## config.mk

```make
export PLATFORM = ihp-sg13g2
export DESIGN_NAME = mram_porta_arbiter
export DESIGN_NICKNAME = d
export VERILOG_FILES = /design/src/rtl/mram_arb_pkg.sv /design/src/rtl/mram_arb_rr2.sv /design/src/rtl/mram_porta_arbiter.sv
export SDC_FILE = /design/constraint.sdc
export NUM_CORES = 1
export LEC_CHECK = 0
export BUFFER_PORTS_ARGS = -buffer_cell sg13g2_buf_2
export CELL_PAD_IN_SITES_DETAIL_PLACEMENT = 1
export CELL_PAD_IN_SITES_GLOBAL_PLACEMENT = 1
export CORE_UTILIZATION = 31
export DETAILED_ROUTE_END_ITERATION = 8
export GPL_ROUTABILITY_DRIVEN = 0
export GPL_TIMING_DRIVEN = 0
export PLACE_DENSITY = 0.88
export SLEW_MARGIN = 40
export SYNTH_ARGS = -nofsm -noshare
export SYNTH_HDL_FRONTEND = slang
export SYNTH_SLANG_ARGS = --single-unit
```

## constraint.sdc

```tcl
create_clock -name clk -period 1.85 [get_ports clk]
set_input_delay 0.2775 -clock clk [delete_from_list [all_inputs] [get_ports clk]]
set_output_delay 0.2775 -clock clk [all_outputs]
set_load 0.03 [all_outputs]
```

## src/rtl/mram_arb_pkg.sv

```systemverilog
// mram_arb_pkg
//   Shared types and defaults for the MRAM Port A arbiter.
//   - arb_state_e : arbiter FSM states (IDLE, own conv, own system)
//   - owner_e     : requester encoding. The value is also the bit index into
//                   the two-entry request/grant vectors of mram_arb_rr2.
//   - DEF_*       : default parameter values for the top level
package mram_arb_pkg;

    localparam int DEF_ADDR_WIDTH = 10;
    localparam int DEF_DATA_WIDTH = 32;
    localparam int DEF_MAX_BURST  = 16;
    localparam int WE_WIDTH       = 4;
    // Cycles from a system read grant to its response.
    localparam int RD_STAGES      = 2;

    typedef enum logic [1:0] {
        ST_IDLE  = 2'd0,
        ST_OWN_C = 2'd1,
        ST_OWN_S = 2'd2
    } arb_state_e;

    typedef enum logic {
        OWNER_C = 1'b0,
        OWNER_S = 1'b1
    } owner_e;

    // Requester that should be favoured after 'who' has been served.
    function automatic owner_e other_owner(input owner_e who);
        return (who == OWNER_C) ? OWNER_S : OWNER_C;
    endfunction

endpackage

```

## src/rtl/mram_arb_rr2.sv

```systemverilog
// mram_arb_rr2
//   Two-way round-robin selector, purely combinational.
//   Ports:
//     req [1:0] : requests, index = owner_e (0 = conv, 1 = system)
//     ptr       : requester favoured when both request
//     gnt [1:0] : one-hot grant (all zero when no request)
module mram_arb_rr2
    import mram_arb_pkg::*;
(
    input  logic [1:0] req,
    input  owner_e     ptr,
    output logic [1:0] gnt
);

    logic fav_s;

    assign fav_s = (ptr == OWNER_S);

    // A requester wins if it is favoured or if the other one is idle.
    assign gnt[0] = req[0] & (~fav_s | ~req[1]);
    assign gnt[1] = req[1] & ( fav_s | ~req[0]);

endmodule

```

## src/rtl/mram_porta_arbiter.sv

```systemverilog
// mram_porta_arbiter
//   Shares MRAM Port A between the conv engine (write-only) and the RISC-V
//   system port (read/write). Grants are combinational on the request cycle;
//   the granted beat is registered onto MRAM_PORTA_* one cycle later, and a
//   system read returns on s_rdata/s_rvalid two cycles after its grant.
//   A requester holding x_lock keeps the port for up to MAX_BURST beats.
//   Ports:
//     clk, reset                 : clock, async active-high reset
//     c_req/c_lock/c_addr/...    : conv engine beat request, c_gnt accept
//     s_req/s_lock/s_addr/...    : system beat request, s_gnt accept,
//                                  s_rdata/s_rvalid read response
//     MRAM_PORTA_en/addr/wdata/we: registered memory drive
//     MRAM_PORTA_rdata           : memory readback, one cycle after en
module mram_porta_arbiter
    import mram_arb_pkg::*;
#(
    parameter int ADDR_WIDTH = DEF_ADDR_WIDTH,
    parameter int DATA_WIDTH = DEF_DATA_WIDTH,
    parameter int MAX_BURST  = DEF_MAX_BURST
) (
    input  logic                  clk,
    input  logic                  reset,

    input  logic                  c_req,
    input  logic                  c_lock,
    input  logic [ADDR_WIDTH-1:0] c_addr,
    input  logic [DATA_WIDTH-1:0] c_wdata,
    input  logic [WE_WIDTH-1:0]   c_we,
    output logic                  c_gnt,

    input  logic                  s_req,
    input  logic                  s_lock,
    input  logic [ADDR_WIDTH-1:0] s_addr,
    input  logic [DATA_WIDTH-1:0] s_wdata,
    input  logic [WE_WIDTH-1:0]   s_we,
    output logic                  s_gnt,
    output logic [DATA_WIDTH-1:0] s_rdata,
    output logic                  s_rvalid,

    output logic                  MRAM_PORTA_en,
    output logic [ADDR_WIDTH-1:0] MRAM_PORTA_addr,
    output logic [DATA_WIDTH-1:0] MRAM_PORTA_wdata,
    output logic [WE_WIDTH-1:0]   MRAM_PORTA_we,
    input  logic [DATA_WIDTH-1:0] MRAM_PORTA_rdata
);

    localparam int CNT_W = $clog2(MAX_BURST + 1);

    arb_state_e           state_q, state_d;
    owner_e               ptr_q, ptr_d;
    logic [CNT_W-1:0]     cnt_q, cnt_d, cnt_inc;
    logic [1:0]           rr_req, rr_gnt;
    logic                 locked;
    logic                 rd_issue;
    logic [RD_STAGES:1]   rd_vld_pipe;

    // Ownership only excludes the other side while the owner keeps its lock
    // asserted. Once the lock drops, the same cycle is arbitrated normally so
    // the other requester can be served without an idle bubble.
    assign locked = ((state_q == ST_OWN_C) && c_lock) ||
                    ((state_q == ST_OWN_S) && s_lock);

    assign rr_req  = {s_req, c_req};
    assign cnt_inc = cnt_q + CNT_W'(1);

    mram_arb_rr2 u_rr (
        .req (rr_req),
        .ptr (ptr_q),
        .gnt (rr_gnt)
    );

    // ---------------- state register ----------------
    always_ff @(posedge clk or posedge reset) begin
        if (reset) begin
            state_q <= ST_IDLE;
            ptr_q   <= OWNER_C;
            cnt_q   <= '0;
        end else begin
            state_q <= state_d;
            ptr_q   <= ptr_d;
            cnt_q   <= cnt_d;
        end
    end

    // ---------------- next state ----------------
    always_comb begin
        state_d = state_q;
        cnt_d   = cnt_q;
        ptr_d   = ptr_q;

        // Pointer always favours whoever was not served last, so leaving a
        // burst automatically hands priority to the other side.
        if (c_gnt)
            ptr_d = other_owner(OWNER_C);
        else if (s_gnt)
            ptr_d = other_owner(OWNER_S);

        if (locked) begin
            if (c_gnt || s_gnt) begin
                if (cnt_inc == CNT_W'(MAX_BURST)) begin
                    state_d = ST_IDLE;
                    cnt_d   = '0;
                end else begin
                    cnt_d = cnt_inc;
                end
            end
        end else begin
            state_d = ST_IDLE;
            cnt_d   = '0;
            if (c_gnt && c_lock) begin
                state_d = ST_OWN_C;
                cnt_d   = CNT_W'(1);
            end else if (s_gnt && s_lock) begin
                state_d = ST_OWN_S;
                cnt_d   = CNT_W'(1);
            end
        end
    end

    // ---------------- grant outputs ----------------
    always_comb begin
        c_gnt = 1'b0;
        s_gnt = 1'b0;
        // Held low during reset so nothing is accepted while state is cleared.
        if (!reset) begin
            if (locked) begin
                c_gnt = (state_q == ST_OWN_C) && c_req;
                s_gnt = (state_q == ST_OWN_S) && s_req;
            end else begin
                c_gnt = rr_gnt[0];
                s_gnt = rr_gnt[1];
            end
        end
    end

    // ---------------- Port A drive and read tags ----------------
    assign rd_issue = s_gnt && (s_we == '0);

    always_ff @(posedge clk or posedge reset) begin
        if (reset) begin
            MRAM_PORTA_en    <= 1'b0;
            MRAM_PORTA_addr  <= '0;
            MRAM_PORTA_wdata <= '0;
            MRAM_PORTA_we    <= '0;
            rd_vld_pipe      <= '0;
        end else begin
            MRAM_PORTA_en <= c_gnt || s_gnt;
            if (c_gnt) begin
                MRAM_PORTA_addr  <= c_addr;
                MRAM_PORTA_wdata <= c_wdata;
                MRAM_PORTA_we    <= c_we;
            end else if (s_gnt) begin
                MRAM_PORTA_addr  <= s_addr;
                MRAM_PORTA_wdata <= s_wdata;
                MRAM_PORTA_we    <= s_we;
            end else begin
                // addr/wdata hold to avoid toggling the macro inputs
                MRAM_PORTA_we    <= '0;
            end
            // Tag shift runs regardless of FSM state so reads in flight
            // complete across ownership changes.
            rd_vld_pipe <= {rd_vld_pipe[RD_STAGES-1:1], rd_issue};
        end
    end

    // Memory data is valid the cycle after en is sampled, which lines up
    // with the last tag stage; gate it so s_rdata is zero otherwise.
    assign s_rvalid = rd_vld_pipe[RD_STAGES];
    assign s_rdata  = s_rvalid ? MRAM_PORTA_rdata : '0;

endmodule
```

==> impl_results.md, run 1 <==
- Post-Syn Area per Cell: 21.3 um2
- FMAX: a little under 600 MHz
- Pre-CTS setup slack: -0.185 ns
- Placed standard-cell area: 7550 um2
- Initial Utilization: 0.322
- # rows: 34
- Hold WC Path Type: in2reg
- Post-synthesis cell type count: 22
- Vias in the first global route: 3097
- Final ANT Viol Nets: 0
- Status: finished with violations
- Reg2reg setup slack: 0.22 ns
- Peak fanout along the critical path: 8
- Core Region: 17000 um2
- Register area share after synthesis: 0.511
- Failing checks: fanout limit
- Psw: 1100 uW
- Taps Inserted: 0
- Die width: 168 um
- Rel. slew slack: 0.901
- Complex-gate fraction of the synthesized area: 0.0405
- Commonest non-fill, non-tap cell in the layout: buf_2
- Die area: 28100 um2
- Cells after synthesis: 256
- Vias: 2757
- Hold path startpoint: c_lock
- Multi-input gate area: 2380 um2
- Critical Path End Type: output pin
- CTS tree: built
- Clock skew: between 0.002 and 0.003 ns
- Design area: 8020 um2
- IO Pins: 212
- Combinational family with the most area after synthesis: multiplexers
- Final Net Count: 641
- Flops & latches, synth: 57
- Worst path top cell family by delay: buffers and inverters
- Cell-internal power: 3290 uW
- Power share of the combinational group: 0.264
- Max cap viols: 0
- CP most frequent cell: buf_8
- P_leak: 0.568 uW
- Critical R2R Launch: state_q[0]$_DFFE_PP0P_
- Pin count of the biggest net entering global routing: 17
- Worst path cell trace: and2_2 > o21ai_1 > nor3_2 > buf_8 > buf_8 > buf_8 > buf_4 > buf_4
- DRC: 0
- Routed wire per std cell: 32.5 um
- Hold-fix buffer count after cts: 0
- Simple-gate share of the synthesized area: 0.113
- Critical path's largest stage delay: roughly 0.20 ns
- Clock buffer count from CTS: 17
- Worst r2r path cells: 10
- P per Cell Area: ~550 nW/um2
- Hold path depth: 3
- DRT Wirelength: 16.8 mm
- Synthesis-to-layout area growth: 46.9%
- Count of buffers from port buffering: 211
- Vias per cell: 5.34
- Share of total power in the clock network: 0.237
- Dominant cells by area after synthesis: dfrbpq_1 51%, mux2_1 28%, and2_1 6.1%
- TritonRoute pass-1 iters: 4
- Worst-path clk slew: 0.03 ns
- Seq. cell area: 2790 um2
- Htree depth: 4
- Setup TNS: 0 ns
- Max-fanout violation count: 1
- Max Slew Vio Count: 0
- Initial antenna violation count: 0
- Worst path bufs/invs: 5
- Post-synth top area share: 0.511
- Total gr overflow: 0
- Starting DRC count in detailed routing: 96
- GRT Util Overall: 0.0798
- Net count of the mapped netlist: 386
- Mux contribution to synthesized area: 0.282
- CTS root buf: buf_4
- Hold endpoint: state_q[0]$_DFFE_PP0P_
- # setup viols final: 0
- Worst path required time: ~1.6 ns
- Maximum clock path buffer count: 2
- Worst slew pin tran: roughly 0.25 ns
- Yosys Warn Count: 1
- Worst R2R End: MRAM_PORTA_wdata[14]$_DFFE_PP0P_
- Tmin final: 1.72 ns
- Die H: 168 um
- CP Class: reg2out
- Min Hold Slack: 0.148 ns
- Most frequent cells in the layout: 213 x buf_2, 85 x mux2_1, 56 x dfrbpq_1
- Diodes inserted: 0
- First-pass GRT wire length: 24.5 mm
- Hpwl dp: 14.2 mm
- Worst path depth: 8
- Final Hold Violating Endpoints: 0
- Yosys top cell by area: dfrbpq_1
- Critical Path AT: around 1.4 ns
- Worst setup margin: 0.134 ns
- Xor and xnor area share after synthesis: 0
- Clk sinks: 57
- Synth Cell Area: around 5500 um2
- RSZ-0062 raised after global routing: false
- Sequential share of power: 0.499
- Clk Latency, worst-skew pair: around 0.32 ns
- Critical Path Start Type: flop
- Slowest cell on crit path: dfrbpq_2
- Maximum VDD drop: 6100 uV
- Ratio of cells with drive above 1 in the final layout: 0.479
- Tcrit/Tclk final: 0.927
- Tot Pwr: 4390 uW
- Fillcell total: 1172
- Switching share of power: 0.252
## stage by stage
stage | cells | utilization
final | 516 | 0.473
after global routing | 516 | 0.473
after CTS | 516 | 0.473
after detailed placement | 491 | 0.445
after global placement | 467 | 0.435
after floorplan | 256 | -
## worst register-to-register path, delay by kind of cell (launching register included)
kind,cells,stage delay (ns)
buffers and inverters,5,0.62
flip-flops,1,0.20
AND/OR/NAND/NOR,2,0.28
AO/OA/AOI/OAI,2,0.17
multiplexers,1,0.23
## layout make-up
class / count / share of cell area
flip-flops and latches: 57 / 0.348
multi-input cells: 174 / 0.297
repair buffers: 236 / 0.265
clock buffers: 17 / 0.0489
plain buffers: 14 / 0.0276
inverters: 11 / 0.00837
clock inverters: 7 / 0.00475
## metal layers
metal	GRT usage	vias up	wire [um]
Metal2	0.208	1287	9690
Metal4	0	0	63
Metal5	0	-	0
Metal3	0.122	14	7000
Metal1	-	1456	-
## cells in the mapped netlist
cell type   n
a21oi_1     6
a22oi_1     7
and2_1     37
buf_1       4
buf_2       3
buf_8       7
dfrbpq_1   57
inv_1      10
inv_4       1
mux2_1     85
nand2_1     7
nand2b_1    4
nand3b_1    1
nand4_1     1
nor2_1      2
nor2b_1     2
nor3_1      3
nor3_2      2
nor4_1      4
o21ai_1    10
or2_2       1
or3_1       2
## worst max path at each step
stage / start / endpoint / slack (ns)
final: state_q[0]$_DFFE_PP0P_ / c_gnt / 0.13
after global routing: state_q[0]$_DFFE_PP0P_ / c_gnt / 0.02
after CTS: state_q[0]$_DFFE_PP0P_ / c_gnt / 0.06
after detailed placement: c_lock / MRAM_PORTA_wdata[0]$_DFFE_PP0P_ / -0.19
after global placement: reset / state_q[0]$_DFFE_PP0P_ / 0.06
after floorplan: reset / state_q[0]$_DFFE_PP0P_ / 0.46
## registers in the layout, indices dropped and copies added, names as in the netlist
register,count
MRAM_PORTA_wdata,32
ptr_q,1
MRAM_PORTA_we,4
cnt_q,5
state_q,2
rd_vld_pipe,2
MRAM_PORTA_en,1
MRAM_PORTA_addr,10
## what timing repair did
item                       4_1_cts  5_1_grt
setup endpoints to repair       11        1
setup buffers                    1        0
cloned                           0        0
resized for setup                6        2
pin swaps                        1        1
## power groups by stage
stage	Sequential, uW	Clock [uW]	Combinational, uW
2_1_floorplan	2470	0	417
3_3_place_gp	2190	0	1120
3_5_place_dp	2200	0	1160
4_1_cts	2190	1060	1180
5_1_grt	2220	1120	1240
6_report	2190	1040	1160
## cell families after synthesis
kind of cell           count (synthesis)
multiplexers                          85
AND/OR/NAND/NOR                       66
flip-flops                            57
buffers and inverters                 25
AO/OA/AOI/OAI                         23
No activity file was read; power rests on OpenSTA's default activity.
==> run 2, diff against run 1 <==
ABC_AREA = 1   (was not set)
CORE_UTILIZATION = 30   (was 31)
PLACE_DENSITY = 0.89   (was 0.88)
==> run 2 against run 1 <==
The run still ends with fanout limit unresolved. Clock skew rose by 0.00053 ns. Worst setup slack got worse by 0.011 ns. Global-route usage rose by 0.41 points. Sequential power rose by 8%. Clock-buffer cell count did not move. Critical endpoint unchanged. Largest cell class unchanged. Highest routed layer unchanged.
==> impl_results.md, run 2 <==
- Core Region: 18000 um2
- Hold WC Path Type: in2reg
- Max FFs per register: 32
- Critical Path End Type: output pin
- Top_reg_cell synth: dfrbpq_1
- Taps Inserted: 0
- Flops & latches, synth: 57
- Worst slew pin tran: 0.261 ns
- Post-synthesis cell type count: 19
- Worst path required time: 1.57 ns
- Biggest regs: MRAM_PORTA_wdata: 32 flops, MRAM_PORTA_addr: 10 flops, cnt_q: 5 flops
- Hold endpoint: rd_vld_pipe[1]$_DFF_PP0_
- Worst path top cell family by delay: buffers and inverters
- Ratio of cells with drive above 1 in the final layout: 0.435
- IO Pins: 212
- Critical Path Start Type: flop
- Initial Utilization: 0.312
- Worst R2R End: MRAM_PORTA_wdata[6]$_DFFE_PP0P_
- Worst r2r path cells: 12
- Max-fanout violation count: 1
- Tcrit/Tclk final: 0.934
- Yosys Warn Count: 1
- FMAX: 579 MHz
- Critical Path AT: 1.45 ns
- Clock buffer count from CTS: 17
- Dominant cells by area after synthesis: dfrbpq_1 50%, nand2_1 8.9%, o21ai_1 7.9%
- Most common cell in the synthesized netlist: nand2_1
- Clock skew: 0.00341 ns
- CP Class: reg2out
- Post-Syn Area per Cell: 14.6 um2
- Setup TNS: 0 ns
- Htree depth: 4
- Worst path bufs/invs: 6
- P_leak: 0.598 uW
- Top reg by flops: MRAM_PORTA_wdata
- Design area: 8280 um2
- Reg2reg setup slack: 0.30 ns
- Vias in the first global route: 3644
- Die area: 29600 um2
- Pin count of the biggest net entering global routing: 17
- Maximum clock path buffer count: 2
- Status: finished with violations
- Vias per cell: 5.24
- Post-synth top area share: 0.496
- P per Cell Area: a little under 600 nW/um2
- Peak fanout along the critical path: 8
- Hold path startpoint: s_we[2]
- Placed standard-cell area: about 7800 um2
- GRT Util Overall: 0.0839
- Starting DRC count in detailed routing: 178
- # setup viols final: 0
- Final core utilization: 0.459
- Yosys top cell by area: dfrbpq_1
- Worst-path clk slew: around 0.03 ns
- Final ANT Viol Nets: 0
- Routed wire per std cell: 28.8 um
- Initial antenna violation count: 0
- Register area share after synthesis: 0.496
- Final Net Count: 783
- CTS root buf: buf_4
- Tmin final: between 1.5 and 2 ns
- Max Slew Vio Count: 0
- Diodes inserted: 0
- Critical path's largest stage delay: between 0.2 and 0.25 ns
- DRC: 0
- Worst path cell trace: inv_2 > nand3_1 > nand2_1 > nand2_2 > inv_4 > buf_4 > buf_2 > buf_2 > buf_2
- Synthesis-to-layout area growth: 47.2%
- # rows: 35
- Clk Latency, worst-skew pair: 0.33 ns
- Count of buffers from port buffering: between 200 and 250
- First-pass GRT wire length: 27.0 mm
- Hpwl dp: about 16 mm
- Net count of the mapped netlist: about 520
- Rel. slew slack: 0.896
- DRT Wirelength: 19.0 mm
- Vias: 3451
- Final Hold Violating Endpoints: 0
- Synth cell count leaders: 69 x nand2_1, 57 x dfrbpq_1, 49 x o21ai_1, 48 x nor2_1, 45 x a21oi_1
- Clk sinks: 57
- Commonest non-fill, non-tap cell in the layout: buf_2
- Critical R2R Launch: state_q[1]$_DFFE_PP0P_
- Slowest cell on crit path: dfrbpq_2
- Failing checks: fanout limit
- CP most frequent cell: buf_2
- Die width: 172 um
- CTS tree: built
- Total gr overflow: 0
- Most frequent cells in the layout: 219 x buf_2, 69 x nand2_1, 55 x dfrbpq_1
- Max cap viols: 0
- Synth Cell Area: 5630 um2
- Die H: 172 um
- Maximum VDD drop: about 16000 uV
- Hold path depth: 2
- Cells after synthesis: 385
- TritonRoute pass-1 iters: 4
==> run 2: layout make-up <==
type,instances,area (um2)
sequential,57,2800
inverter,46,281
clock buffer,17,392
buffer,21,336
fill,1354,9750
timing repair buffer,249,2220
multi-input combinational,261,2220
clock inverter,7,38.1
==> run 2: per-stage QoR <==
stage | hold slack (ns) | total power [uW] | instances | setup WS [ns]
2_1_floorplan | 0.184 | 3190 | 385 | 0.365
3_3_place_gp | 0.185 | 3710 | 596 | -0.106
3_5_place_dp | 0.193 | 3800 | 627 | 0.0849
4_1_cts | 0.0723 | 4860 | 651 | 0.00246
5_1_grt | 0.0615 | 5080 | 658 | -0.00654
6_report | 0.0851 | 4840 | 658 | 0.123
==> run 2: worst max-delay path by stage <==
stage | slack [ns] | depth (start not counted) | from | to
3_3_place_gp | -0.11 | 2 | reset | MRAM_PORTA_wdata[4]$_DFFE_PP0P_
3_5_place_dp | 0.08 | 9 | s_lock | s_gnt
5_1_grt | -0.007 | 9 | state_q[1]$_DFFE_PP0P_ | c_gnt
4_1_cts | 0.002 | 10 | state_q[0]$_DFFE_PP0P_ | c_gnt
6_report | 0.12 | 9 | state_q[1]$_DFFE_PP0P_ | c_gnt
2_1_floorplan | 0.37 | 1 | reset | MRAM_PORTA_addr[0]$_DFFE_PP0P_
==> run 2: logic make-up (layout without fill, tap and decap cells) <==
family,count (synthesis),count (layout),synth area share
AO/OA/AOI/OAI,94,94,0.152
flip-flops,57,57,0.496
AND/OR/NAND/NOR,167,167,0.243
buffers and inverters,67,340,0.109
==> run 2: what timing repair did <==
item	4_1_cts	5_1_grt
hold buffers	0	0
endpoints found under the hold margin	0	0
setup buffers	0	6
pin swaps	1	2
endpoints found under the setup margin	2	2
gates resized for setup	5	6
==> run 2: report_power, final <==
group | switching [uW] | internal [uW] | total [uW]
Sequential | 164 | 2190 | 2360
Clock | 385 | 661 | 1050
Combinational | 880 | 558 | 1440
Total | 1430 | 3410 | 4840
==> run 2: worst reg2reg max path: stages, from the launching register on <==
cell and delay (ns):
dfrbpq_2 0.21, inv_2 0.04, nand3_1 0.13, nand2_1 0.08, nand2_2 0.06, nand2_2 0.06
buf_1 0.11, nand2_2 0.16, inv_8 0.10, buf_16 0.10, buf_1 0.23, nand2_2 0.09
o21ai_1 0.05
==> run 2: per-layer routing <==
layer   wire (um)  global-route usage  vias up
Metal1          -                   -     1806
Metal2       9880               0.204     1609
Metal3       8840               0.137       36
Metal4        249            0.000767        0
Metal5          0                   0        -
==> run 3, diff against run 2 <==
CELL_PAD_IN_SITES_DETAIL_PLACEMENT = not set   (was 1)
CELL_PAD_IN_SITES_GLOBAL_PLACEMENT = not set   (was 1)
CORE_UTILIZATION = 41   (was 30)
PLACE_DENSITY = 0.88   (was 0.89)
==> run 3 against run 2 <==
Critical path depth unchanged. Combinational power hardly changed. Critical endpoint is now s_gnt. Non-clock buffer count decreased by 2. Sequential cell count unchanged. The run still ends with fanout limit unresolved. Clock skew up 0.0017 ns. Power is 1.0% lower. Global-route usage increased by 1.1 points. Register-to-register slack is essentially flat. Maximum frequency is 0.36% higher. Die area decreased by 22%. Clock power is essentially flat.
==> impl_results.md, run 3 (synthesized netlist as in run 2, its figures left out) <==
- # rows: 30
- DRT Wirelength: 16.5 mm
- Final Hold Violating Endpoints: 0
- Hold path depth: 2
- Clock skew: roughly 0.0052 ns
- Hpwl dp: 13.8 mm
- GRT Util Overall: 0.0951
- Core Region: roughly 13000 um2
- P per Cell Area: about 580 nW/um2
- Metal4 Wirelength: 451 um
- Critical Path AT: between 1 and 1.5 ns
- Critical Path Start Type: flop
- Worst path required time: 1.57 ns
- CTS tree: built
- Clk Latency, worst-skew pair: 0.33 ns
- Peak fanout along the critical path: 8
- Diodes inserted: 0
- Count of buffers from port buffering: 211
- Clk sinks: 57
- Tmin final: approximately 1.7 ns
- Critical R2R Launch: state_q[0]$_DFFE_PP0P_
- P_leak: around 0.38 uW
- Critical Path Source: state_q[0]$_DFFE_PP0P_
- Routed wire per std cell: 25.2 um
- Top reg by flops: MRAM_PORTA_wdata
- Rel. slew slack: 0.901
- Worst-path clk slew: 0.03 ns
- Worst r2r path cells: 11
- Die area: approximately 23000 um2
- Hold endpoint: rd_vld_pipe[1]$_DFF_PP0_
- Worst R2R End: MRAM_PORTA_wdata[31]$_DFFE_PP0P_
- Dpl cells: 626
- Fillcell total: 698
- IO Pins: 212
- Taps Inserted: 0
- Hold-fix buffer count after cts: 0
- Status: finished with violations
- Top sig layer: Metal5
- Final Net Count: slightly below 800
- CP Class: reg2out
- Most frequent cells in the layout: 219 x buf_2, 69 x nand2_1, 56 x dfrbpq_1
- Metal3 wire length: between 7 and 8 mm
- Metal2 wire length: 8.45 mm
- RSZ-0062 raised after global routing: false
- FMAX: 581 MHz
- First-pass GRT wire length: approximately 25 mm
- Clock buffer count from CTS: 17
- Vias in the first global route: 3415
- # setup viols final: 0
- Initial Utilization: 0.425
- Reg2reg setup slack: about 0.31 ns
- Initial antenna violation count: 0
- Max-fanout violation count: 1
- Max Slew Vio Count: 0
- Biggest regs: MRAM_PORTA_wdata: 32 flops, MRAM_PORTA_addr: 10 flops, cnt_q: 5 flops
- CTS root buf: buf_4
- Total gr overflow: 0
- Maximum clock path buffer count: 2
- Starting DRC count in detailed routing: 181
- Max cap viols: 0
- Hold path startpoint: s_we[3]
- Vias: 3475
- Vias per cell: 5.30
- Htree depth: 4
- TritonRoute pass-1 iters: 4
- Failing checks: fanout limit
- Hold WC Path Type: in2reg
- Pin count of the biggest net entering global routing: 17
- Non-Filler Instances: 656
- Max FFs per register: 32
- Tot Pwr: 4790 uW
- Commonest non-fill, non-tap cell in the layout: buf_2
- Synthesis-to-layout area growth: 46.8%
- Worst slew pin tran: roughly 0.25 ns
- Tcrit/Tclk final: 0.930
- Maximum VDD drop: 8390 uV
- Die width: roughly 150 um
- DRC: 0
- Die H: 152 um
- Critical Path End Type: output pin
- Ratio of cells with drive above 1 in the final layout: 0.433
- Final ANT Viol Nets: 0
==> run 3: how the worst max path moves through the flow <==
| stage | to | slack, ns | cells past startpoint |
|---|---|---|---|
| 5_1_grt | s_gnt | 0.03 | 9 |
| 3_3_place_gp | MRAM_PORTA_wdata[5]$_DFFE_PP0P_ | -0.04 | 2 |
| 2_1_floorplan | MRAM_PORTA_addr[0]$_DFFE_PP0P_ | 0.37 | 1 |
| 3_5_place_dp | s_gnt | 0.14 | 9 |
| 4_1_cts | s_gnt | 0.04 | 8 |
| 6_report | s_gnt | 0.13 | 9 |
==> run 3: what timing repair did <==
item | in CTS | in global routing
resized for setup | 4 | 4
hold endpoints to repair | 0 | 0
endpoints found under the setup margin | 2 | 2
setup buffers | 1 | 4
pin swaps | 1 | 0
==> run 3: power breakdown <==
part,internal (uW),switching (uW),total (uW)
Combinational,553,861,1410
Clock,661,368,1030
Sequential,2190,164,2350
Total,3400,1390,4790
==> run 3: area by class of cell <==
class,instances,area (um2),share of cell area
sequential,57,2790,0.338
inverter,46,281,0.0341
clock buffer,17,392,0.0475
buffer,21,334,0.0404
clock inverter,7,38.1,0.00461
multi-input combinational,261,2220,0.269
timing repair buffer,247,2200,0.266
==> run 3: routing by layer <==
layer	up-vias	GRT usage
Metal5	-	0
Metal4	2	0.00216
Metal3	87	0.154
Metal2	1593	0.234
Metal1	1793	-
==> run 3: through the flow <==
stage               setup slack, ns  setup TNS, ns  hold WS, ns  cell area (um2)   util
finish                        0.129              0       0.0746             8260  0.624
global route                 0.0321              0       0.0522             8260  0.624
CTS                          0.0358              0       0.0612             8200  0.620
detailed placement            0.140              0        0.193             7760  0.587
global placement            -0.0432          -2.06        0.186             7540  0.570
floorplan                     0.365              0        0.184             5630      -
==> run 3: worst max-delay path: stages (launching register included) <==
cell      delay, ns
dfrbpq_1       0.21
inv_4          0.04
nand3_1        0.14
nand2_2        0.08
nand2_2        0.09
inv_4          0.05
buf_2          0.14
buf_2          0.11
buf_2          0.12
buf_2          0.14
